### src/rtl/ll_fifo_arbiter.sv
// Round-robin push/pop scheduler in front of the shared linked-list multi-queue FIFO.
// Optional per-queue occupancy cap: define LL_QUOTA_EN.
module ll_fifo_arbiter #(
    parameter int WIDTH     = 8,
    parameter int DEPTH     = 4,
    parameter int NUM_FIFOS = 2,
    parameter int QUOTA     = 2,
    parameter int PTR_WIDTH = $clog2(DEPTH),
    parameter int SEL_WIDTH = $clog2(NUM_FIFOS)
) (
    input  logic                               clk,
    input  logic                               rst,
    input  logic [NUM_FIFOS-1:0]               push_req,
    input  logic [NUM_FIFOS*WIDTH-1:0]         push_data,
    input  logic [NUM_FIFOS-1:0]               pop_req,
    output logic [NUM_FIFOS-1:0]               push_gnt,
    output logic [NUM_FIFOS-1:0]               pop_gnt,
    output logic                               fifo_push,
    output logic [SEL_WIDTH-1:0]               fifo_push_sel,
    output logic [WIDTH-1:0]                   fifo_data_in,
    output logic                               fifo_pop,
    output logic [SEL_WIDTH-1:0]               fifo_pop_sel,
    output logic [NUM_FIFOS*(PTR_WIDTH+1)-1:0] q_count,
    output logic [PTR_WIDTH:0]                 total_count,
    output logic                               full
);

    localparam int CW = PTR_WIDTH + 1;
`ifdef LL_QUOTA_EN
    localparam bit QUOTA_ON = 1'b1;
`else
    localparam bit QUOTA_ON = 1'b0;
`endif
    // Without the quota the per-queue cap degenerates to DEPTH, already implied by the total limit.
    localparam int QLIM = QUOTA_ON ? QUOTA : DEPTH;
    localparam logic [CW-1:0] DEPTH_C = CW'(DEPTH);
    localparam logic [CW-1:0] QLIM_C  = CW'(QLIM);

    logic [NUM_FIFOS-1:0][CW-1:0] cnt;
    logic [CW-1:0]                tot;
    logic [SEL_WIDTH-1:0]         rr_push, rr_pop;
    logic [SEL_WIDTH-1:0]         win_push, win_pop;
    logic                         found_push, found_pop;
    logic [NUM_FIFOS-1:0]         elig_push, elig_pop;

    // Returns {found, index} of the first set bit scanning upward from rr with wrap.
    function automatic logic [SEL_WIDTH:0] rr_pick(input logic [NUM_FIFOS-1:0] el,
                                                   input logic [SEL_WIDTH-1:0] rr);
        logic [SEL_WIDTH:0]   res;
        logic [SEL_WIDTH-1:0] sel;
        int                   idx;
        res = '0;
        for (int k = NUM_FIFOS - 1; k >= 0; k--) begin
            idx = int'(rr) + k;
            if (idx >= NUM_FIFOS) idx = idx - NUM_FIFOS;
            sel = idx[SEL_WIDTH-1:0];
            if (el[sel]) res = {1'b1, sel};
        end
        return res;
    endfunction

    function automatic logic [SEL_WIDTH-1:0] rr_next(input logic [SEL_WIDTH-1:0] w);
        return (int'(w) == NUM_FIFOS - 1) ? '0 : w + 1'b1;
    endfunction

    // Eligibility uses registered counts only: same-cycle grants never create space or data.
    always_comb begin
        elig_push = '0;
        elig_pop  = '0;
        for (int i = 0; i < NUM_FIFOS; i++) begin
            elig_push[i] = rst & push_req[i] & (tot < DEPTH_C) & (cnt[i] < QLIM_C);
            elig_pop[i]  = rst & pop_req[i] & (cnt[i] != '0);
        end
    end

    assign {found_push, win_push} = rr_pick(elig_push, rr_push);
    assign {found_pop,  win_pop}  = rr_pick(elig_pop,  rr_pop);

    always_comb begin
        push_gnt = '0;
        pop_gnt  = '0;
        if (found_push) push_gnt[win_push] = 1'b1;
        if (found_pop)  pop_gnt[win_pop]   = 1'b1;
    end

    always_ff @(posedge clk) begin
        if (!rst) begin
            fifo_push     <= 1'b0;
            fifo_push_sel <= '0;
            fifo_data_in  <= '0;
            fifo_pop      <= 1'b0;
            fifo_pop_sel  <= '0;
            rr_push       <= '0;
            rr_pop        <= '0;
            cnt           <= '0;
            tot           <= '0;
        end else begin
            fifo_push <= found_push;
            fifo_pop  <= found_pop;
            if (found_push) begin
                fifo_push_sel <= win_push;
                fifo_data_in  <= push_data[win_push*WIDTH +: WIDTH];
                rr_push       <= rr_next(win_push);
            end
            if (found_pop) begin
                fifo_pop_sel <= win_pop;
                rr_pop       <= rr_next(win_pop);
            end
            for (int i = 0; i < NUM_FIFOS; i++) begin
                case ({push_gnt[i], pop_gnt[i]})
                    2'b10:   cnt[i] <= cnt[i] + 1'b1;
                    2'b01:   cnt[i] <= cnt[i] - 1'b1;
                    default: ;
                endcase
            end
            case ({found_push, found_pop})
                2'b10:   tot <= tot + 1'b1;
                2'b01:   tot <= tot - 1'b1;
                default: ;
            endcase
        end
    end

    assign q_count     = cnt;
    assign total_count = tot;
    assign full        = (tot == DEPTH_C);

endmodule

### config.mk
export PLATFORM = asap7
export DESIGN_NAME = ll_fifo_arbiter
export DESIGN_NICKNAME = d
export VERILOG_FILES = /design/src/rtl/ll_fifo_arbiter.sv
export SDC_FILE = /design/constraint.sdc
export NUM_CORES = 1
export LEC_CHECK = 0
export ABC_AREA = 0
export BUFFER_PORTS_ARGS = -buffer_cell BUFx2_ASAP7_75t_R
export CORE_UTILIZATION = 30
export CORNER = TC
export CTS_CLUSTER_SIZE = 24
export DETAILED_ROUTE_END_ITERATION = 16
export GPL_TIMING_DRIVEN = 1
export SKIP_LAST_GASP = 1
export SLEW_MARGIN = 10
export SYNTH_ARGS = -nofsm -noshare
export SYNTH_HDL_FRONTEND = slang
export SYNTH_SLANG_ARGS = --single-unit
### constraint.sdc
# times in ps, capacitances in fF
create_clock -name clk -period 544 [get_ports clk]
set_input_delay 108.8 -clock clk [delete_from_list [all_inputs] [get_ports clk]]
set_output_delay 108.8 -clock clk [all_outputs]
set_load 3 [all_outputs]
### Word level (Yosys, flattened, before mapping)

Index checks and enable logic that the tools add are counted.

* bits in registers: 23
* bits of input ports: 22
* output and inout bits: 26

* add/subtract/negate cells: 14
* $lt $le $gt $ge: 15
* eq/ne operators: 7
* shift operators: 1
* mux-type cells: 27
* bitwise gates (word level): 10
* reduce and logical (&&, ||, !) cells: 7

Operators with widths (number)
* $pmux 3 s2: 3
* $mux 1: 16
* $shiftx 16x5->8: 1
* $lt 1x2->1 const B: 6
* $mux 2: 6
* $and 1x1->1: 10
* $add 3x1->3 const B: 3
* $lt 3x3->1 const B: 3
* $sub 3x1->3 const B: 3
* $eq 2x1->1 const B: 3
* $eq 2x2->1 const B: 3
* $reduce_bool 2->1: 3
* $reduce_bool 3->1: 2
* $add 1x1->2 const B: 2
* $ge 1x2->1 const B: 2
* $ge 2x2->1 const B: 2
* $sub 1x1->1 const B: 4
* $eq 3x3->1 const B: 1
* $add 1x1->1 const B: 2
* $demux 1 s1: 2
* $ge 1x1->1 const B: 2
* $logic_and 1x1->1: 2

### Longest topological paths before layout

Gate-level depths: netlist of run 1.

* depth after elaboration: 14
* gate-level depth with buffers: 9
* mapped depth without buffers: 6

### Worst setup path before layout of run 1

OpenSTA, ideal clock, no wires.

* kind: input port to output port
* from: in rst
* to: out push_gnt[1]
* data arrival time: 258.3 ps
* slack: 176.9 ps
* cell stages on the path: 6
* cell sequence: BUFx6f AND4x2 OAI21x1 INVx1 BUFx3 BUFx2

* cells in the longest elaborated chain, start to end: 12
* elaborated cells on any way between the ends: 18
* those cells by class: order compare (2); mux (9); bitwise (6); reduce/logical (1)

RTL lines
* start, declared: RTL line 12 `input logic rst,`
* $and 1x1->1 (3 in series): RTL line 71 `elig_push[i] = rst & push_req[i] & (tot < DEPTH_C) & (cnt[i] < QLIM_C);`
* $mux 1 (not written as such) (2 in series): RTL line 57 `if (el[sel]) res = {1'b1, sel};`
* $mux 2: RTL line 57
* $mux 2 *: RTL line 57
* net win_push: RTL line 42 `logic [SEL_WIDTH-1:0] win_push, win_pop;`
* $lt 1x2->1 (not written as such) / $ge 1x1->1 (equally long branches): RTL line 82 `if (found_push) push_gnt[win_push] = 1'b1;`
* $logic_and 1x1->1 (not written as such): RTL line 82
* $mux 1 (not written as such): RTL line 82
* $demux 1 s1 *: RTL line 82
* $mux 2 *: RTL line 82
* end, declared: RTL line 16 `output logic [NUM_FIFOS-1:0] push_gnt,`

The timed path passes the listed nets; every way through them passes the cells marked *. The select of a mux whose other input is x is not followed.

### Worst setup path after layout of run 1

* from: in rst
* to: out push_gnt[1]

* cells in the longest elaborated chain, start to end: 12
* elaborated cells on any way between the ends: 18
* those cells by class: order compare (2); mux (9); bitwise (6); reduce/logical (1)

RTL lines (RTL line)
* $and 1x1->1 (3 in series): 71
* $mux 1 (not written as such) (2 in series): 57
* $mux 2: 57
* $mux 2 *: 57
* $lt 1x2->1 (not written as such) / $ge 1x1->1 (equally long branches): 82
* $logic_and 1x1->1 (not written as such): 82
* $mux 1 (not written as such): 82
* $demux 1 s1: 82
* $mux 2 *: 82

Mark *: on every way between the ends. The rest lies on a longest branch, timed or not. The select of a mux whose other input is x is not followed.

==> summary by stage, run 1 <==
Run status
The flow ran to the end, and the final reports show no timing, DRC or antenna violations.

Final layout
The fraction of final layout cells with drive strength greater than 1 is 44.97%. Relative to the synthesized area, the layout overhead comes to 24.47%. The leading cell type in the layout, fill and taps excluded is BUFx2_ASAP7_75t_R. At the end of the flow the core is filled with cells to 39.11%.

The library cells used most frequently in the layout, excluding fill and tap cells, are 50 x BUFx2_ASAP7_75t_R, 26 x INVx1_ASAP7_75t_R, 23 x DFFHQNx1_ASAP7_75t_R. The register with the most flip-flops in the layout has 8 of them. The antenna diode count is 0.

After filler insertion, the fill cell instance count of the layout stands at 300. Counting flops per register, the top entry is fifo_data_in. The net count reported at finish is 212.

Clock tree
The CTS tree is done. The longest clock path from root to sink contains 2 buffers. The number of hold-repair buffers added at the cts stage is 0. The cell at the root of the clock tree is BUFx2_ASAP7_75t_R.

The clock insertion delay at the later pin of the skew report is 49 ps. The number of buffers created by CTS is 3. In this run the number of H-tree levels came out at 1. The CTS clock-pin slew for the worst setup and hold paths is 39 ps. The number of gates given a new drive strength after cts is 0.

For this design, the sink count on the clock tree is 23. The number of setup buffers added after CTS is 0.

Synth
Of all cell types, the one taking the most synthesized area is DFFHQNx1_ASAP7_75t_R. After technology mapping, the gate count stands at 148. The number of library cell types mapped by synthesis is 29. The share of the Yosys chip area taken by registers is 36.31%. The warning count from the yosys run is 1. Yosys attributes the largest share of cell area to DFFHQNx1_ASAP7_75t_R 36%, AND2x2_ASAP7_75t_R 6.6%, INVx1_ASAP7_75t_R 6.2%, XNOR2x2_ASAP7_75t_R 6.1%, AO22x1_ASAP7_75t_R 5.7%.

The number of nets in the synthesized netlist is 170. Among all flip-flop cells after synthesis, the most frequent one is DFFHQNx1_ASAP7_75t_R. The post-synthesis async set-or-reset flop share is 0%. Summing every instance area after synthesis gives 18.47 sq um. Counting flops and latches in the post-synthesis netlist gives 23. The area share of the largest cell type after synthesis is 36.31%. The mean post-synth cell area is 0.1248 sq um.

Critical path
The launch point of the worst path is rst. STA puts the critical path data arrival time at 324 ps. The setup slack of the most critical reg-to-reg path is 238 ps. The maximum fanout along the worst path is 27. The worst setup path is launched from an input port. STA puts the critical path data required time at 435 ps. The launch instance of the worst register-to-register path is q_count[2].

The worst setup path is of the input port to output port kind. The element type at the critical path end is an output port.

Timing
Setup violations remaining at the end of the flow were counted as 0. The count of pins over their slew limit is 0. Setup repair after global routing left no endpoint under its margin. The final critical delay including setup and external delays is 433.1 ps. After routing, the total negative slack on setup checks comes to 0 ps. Timing would allow up to 2309 MHz. The relative slew slack is 71.67%. The final critical path takes up 79.62% of the cycle. The final worst clock skew is 4.423 ps. The number of hold violations in the final report is 0. For the pin with the worst max-slew slack, the measured transition is 90.64 ps.

Die
The floorplan row count is 28. The floorplan step defined a core boundary enclosing 58.79 sq um. The width of the die is 9.847 microns. The die outline height is 9.847 microns.

The effective utilization at floorplan is 31.42%. During I/O placement, the number of pins put on the boundary was 48. The die covers 96.96 sq um.

Power and ir drop
Combinational cells account for 45.5% of the total power. The leakage power figure is 20.01 nW. The fraction of power consumed by sequential logic is 39.7%. The power dissipated by switching net loads is 68.57 uW.

Net switching is 35.44% of the power. The clock network is responsible for 14.8% of the overall power. IR analysis of the VDD net gives a maximum drop of 1734 uV. The power density relative to cell area is 8415 nW/um^2. Internal power comes to 124.9 uW.

Route
Dividing the detail-routed wire length by the instance count gives 1.514 microns. The residual antenna-violating net count after detailed routing is 0. In the routed layout, each cell is associated on average with a via count of 5.571. The first detailed-routing pass took 2 iterations. The total number of vias is 1,365. The final routed DRC violation total is 0. The first routing iteration left 33 violations.

The routed design has 371 microns of wire.

Worst hold path
The worst hold path startpoint is q_count[4]. The tightest min-delay check is of the flip-flop to flip-flop type.

Global route
The first global-routing pass estimated 587 microns of wire. The via count of the first global-routing pass was 1,292. The maximum number of pins on one net before global-route repair is 28. After global routing the overflow that remains totals 0. For this run, the total global-route usage over all layers was measured as 4.692%.

Job
The tool flagged a number of max-cap violations equal to 0.

Placed design
At the end of routability-driven placement, the weighted congestion stood at 0.4914. Once detailed placement completed, the half-perimeter wirelength came to 290.9 microns. The count of buffers added on input and output ports is 47.
logic make-up (layout without fill, tap and decap cells):
family	after synthesis	in the layout	synth area share (%)
buffers and inverters	37	78	11.68
AOI/OAI and AO/OA	36	36	22.10
DFF	23	23	36.31
xor gates and xnor gates	7	7	6.077
and+or+nand+nor	45	45	23.84
stage by stage:
step / std cells / setup slack (ps) / area, sq um / hold slack [ps] / power (mW)
floorplan: 148 / 176.9 / 18.47 / 65.23 / 0.1504
global placement: 241 / 113.5 / 22.57 / 67.66 / 0.1677
detailed placement: 241 / 111.2 / 22.57 / 67.72 / 0.1677
CTS: 245 / 110.8 / 22.99 / 66.40 / 0.1947
global route: 245 / 102.5 / 22.99 / 69.69 / 0.2000
finish: 245 / 110.9 / 22.99 / 67.19 / 0.1935
Yosys cell counts, types with 4 or more instances:
library cell           n
AND2x2_ASAP7_75t_R    14
AND3x1_ASAP7_75t_R     6
AND4x1_ASAP7_75t_R     4
AO21x1_ASAP7_75t_R    10
AO22x1_ASAP7_75t_R     8
BUFx2_ASAP7_75t_R      4
DFFHQNx1_ASAP7_75t_R  23
INVx1_ASAP7_75t_R     26
NAND2x1_ASAP7_75t_R    8
OA21x2_ASAP7_75t_R     5
OAI21x1_ASAP7_75t_R    4
XNOR2x2_ASAP7_75t_R    7
worst paths after layout:
path | endpoint | depth (start not counted)
worst min-delay path | q_count[4] | 1
worst min register to register | q_count[4] | 1
worst max register to register | q_count[0] | 6
worst max-delay path | push_gnt[1] | 5
critical path, stage by stage:
cell and delay [ps]:
BUFx2_ASAP7_75t_R 47, AND4x2_ASAP7_75t_R 63, OAI21x1_ASAP7_75t_R 23, INVx1_ASAP7_75t_R 40, BUFx2_ASAP7_75t_R 37
power groups by stage:
| stage | logic (mW) | clock network (mW) | registers (mW) |
|---|---|---|---|
| 2_1_floorplan | 0.0726 | 0 | 0.0779 |
| 6_report | 0.0880 | 0.0287 | 0.0768 |
| 3_3_place_gp | 0.0881 | 0 | 0.0796 |
| 4_1_cts | 0.0886 | 0.0293 | 0.0768 |
| 5_1_grt | 0.0918 | 0.0306 | 0.0776 |
| 3_5_place_dp | 0.0884 | 0 | 0.0793 |
final cells by class:
class | instances | area [sq um] | area share [%]
Multi-Input combinational cell | 88 | 9.608 | 41.79
Tap cell | 56 | 1.633 | 7.102
Inverter | 27 | 1.196 | 5.200
Clock buffer | 4 | 0.4228 | 1.839
Timing Repair Buffer | 47 | 3.426 | 14.90
Sequential cell | 23 | 6.707 | 29.17
per-layer routing:
metal	track usage [%]	wire length, microns	share of wire [%]	up-vias
M4	2.455	38	10	28
M6	0	0	0	0
M1	-	-	-	569
M5	1.865	22	5.9	0
M7	0	0	0	-
M2	10.50	152	41	688
M3	8.254	157	42	80
Note: power is estimated with default switching activity, not from simulation.
==> run 2, diff against run 1 <==
Clock period 544 ps to 360 ps, I/O delays scaled along.
==> run 2 against run 1 <==
  * Register-to-register slack worse by 160 ps
  * Combinational power up 52%
  * Core utilization is 0.62 points higher
  * Clock skew fell by 0.22 ps
  * Flip-flop and latch count is the same
  * Cell area rose by 1.6%
  * Critical endpoint is now push_gnt[0]
  * Largest cell class unchanged
==> summary by stage, run 2 (same netlist as run 1, synthesis figures left out) <==
Final layout
The register with the most flip-flops in the final layout is fifo_data_in. The top cell types in the final layout, fill and taps aside, are 50 x BUFx2_ASAP7_75t_R, 26 x INVx1_ASAP7_75t_R, 23 x DFFHQNx1_ASAP7_75t_R. Counting the fill cells in the layout gives 299.

The register area is 6.707 sq um. In the final design database the tool counted 216 nets. Leaving out fill and tap cells, the most frequent cell in the layout is BUFx2_ASAP7_75t_R. The area used by multi-input combinational logic is 9.623 sq um. Compared with the post-synthesis result, the final layout area differs by 26.44%. Once layout is complete, the cells apart from fillers number 249. Measured on the finished design, the core utilization comes to 39.73%. The antenna diode count is 0. The register with the most flip-flops in the layout has 8 of them.

The fraction of final layout cells with drive strength greater than 1 is 46.63%.

Die
The core area is 58.79 sq um. The die outline height is 9.847 microns. The floorplan has 28 rows. 48 I/O pins were placed. The floorplan step defined a die boundary enclosing 96.96 sq um. The effective utilization at floorplan is 31.42%. The floorplan step set the die width to 9.847 microns.

Route
The final routed DRC violation total is 0. Dividing the detail-routed wire length by the instance count gives 1.534 microns. The detailed router placed 1,386 vias in this run. Summed over all layers, the routed wires come to 382 microns. The first routing iteration left 28 violations. The residual antenna-violating net count after detailed routing is 0. The first-pass iteration count of the detailed router is 2. The via density per instance is 5.566.

Critical path
Of all nets on the critical path, the largest fanout is 12. The critical path data arrival time is 268 ps. The worst setup path is captured at an output port. The worst path required time is 288 ps. The startpoint-to-endpoint class of the critical path is flip-flop to output port. The startpoint type of the worst setup path is a flip-flop.

Worst hold path
The min-delay analysis places its worst path in the category input port to flip-flop.

Power and ir drop
The highest ir drop seen on vdd is 2573 uV. The leakage power figure is 20.61 nW. Summing internal, switching and leakage power gives 295.2 uW. The power density relative to cell area is 12,640 nW/um^2.

Timing
Setup repair after global routing left no endpoint under its margin. The count of pins over their slew limit is 0. After layout, the minimum clock period comes to 340.0 ps. The relative slew slack is 77.64%.

The final setup violation count is 0. The highest achievable clock rate is 2941 MHz. The transition time at the pin with the least slew margin is 71.56 ps. The share of the cycle needed by the critical path after routing is 94.45%. The final worst clock skew is 4.206 ps. The post-route worst hold slack is 36.56 ps. The setup total negative slack is 0 ps. The number of hold violations in the final report came to 0.

Placed design
After detailed placement, the design holds a cell count of 245. The final RePlAce weighted congestion is 0.4859. The count of buffers added on input and output ports is 47. The detailed-placement wirelength estimate is 298.8 microns.

Clock tree
The number of buffers created by CTS is 3. The CTS clock-pin slew for the worst setup and hold paths is 42 ps. The number of setup buffers added after CTS is 0.

In this run the number of H-tree levels came out at 1. Hold repair after CTS inserted 0 buffers. The number of buffers on the longest clock path is 2. The clock insertion delay at the later pin of the skew report is 50 ps. For this design, the sink count on the clock tree is 23. TritonCTS built the clock tree. The cell at the root of the clock tree is BUFx2_ASAP7_75t_R.

Global route
The overflow left after global routing is 0. The most congested layer reported by global routing is M2. The first global-routing pass estimated 607 microns of wire. The total global-route track usage is 4.853%.

The via count of the first global-routing pass is 1,330. Entering global routing, the biggest net connects 14 pins. In the global route stage, M4 resource usage came out at 2.122%. In the global route stage, M2 resource usage came out at 10.76%. The global-route track usage on M3 is 8.987%.

Job
The number of max-cap violations is 0.

Run status
The flow ran to the end, and the final reports show no timing, DRC or antenna violations.
==> run 2: changes by cell type in the layout (fill, tap and decap cells not counted), sizes merged <==
cell	delta
BUF	+4
==> run 2: area by class of cell <==
type                            instances  share of cell area [%]
Timing Repair Buffer                   51                   16.17
Multi-Input combinational cell         88                   41.20
Inverter                               27                   5.119
Sequential cell                        23                   28.71
Tap cell                               56                   6.991
Clock buffer                            4                   1.810
==> run 2: through the flow <==
stage | setup slack, ps | cell area (sq um)
global route | 6.360 | 23.36
CTS | 7.844 | 23.34
floorplan | 66.49 | 18.47
detailed placement | 47.86 | 22.92
finish | 19.99 | 23.36
global placement | 50.43 | 22.92
==> run 2: routing by layer <==
metal | vias to the layer above | wire length (microns) | part of all wire (%)
M1 | 577 | - | -
M2 | 712 | 166 | 43
M5 | 0 | 22 | 5.8
M7 | - | 0 | 0
M3 | 71 | 166 | 43
M4 | 26 | 27 | 7.1
M6 | 0 | 0 | 0
==> run 2: path summary, 6_finish.rpt <==
check            startpoint  depth (start not counted)         endpoint  slack (ps)
max          total_count[2]                          4      push_gnt[0]          20
min            push_data[7]                          2  fifo_data_in[7]          37
max reg2reg  total_count[2]                          7  fifo_data_in[3]          74
min reg2reg      q_count[4]                          1       q_count[4]          66
==> run 2: critical path: stages, from the launching register on <==
cell                  delay (ps)
DFFHQNx1_ASAP7_75t_R          77
AND4x2_ASAP7_75t_R            57
OAI21x1_ASAP7_75t_R           21
INVx2_ASAP7_75t_R             28
BUFx2_ASAP7_75t_R             33
==> run 2: repair_timing <==
action | 4_1_cts | 5_1_grt
resized for setup | 0 | 1
endpoints found under the setup margin | 0 | 1
hold endpoints to repair | 0 | 0
==> run 2: power breakdown <==
part	switching, mW	internal (mW)
clock	0.0244	0.0203
sequential	0.0143	0.102
combinational	0.0667	0.0675
total	0.105	0.190
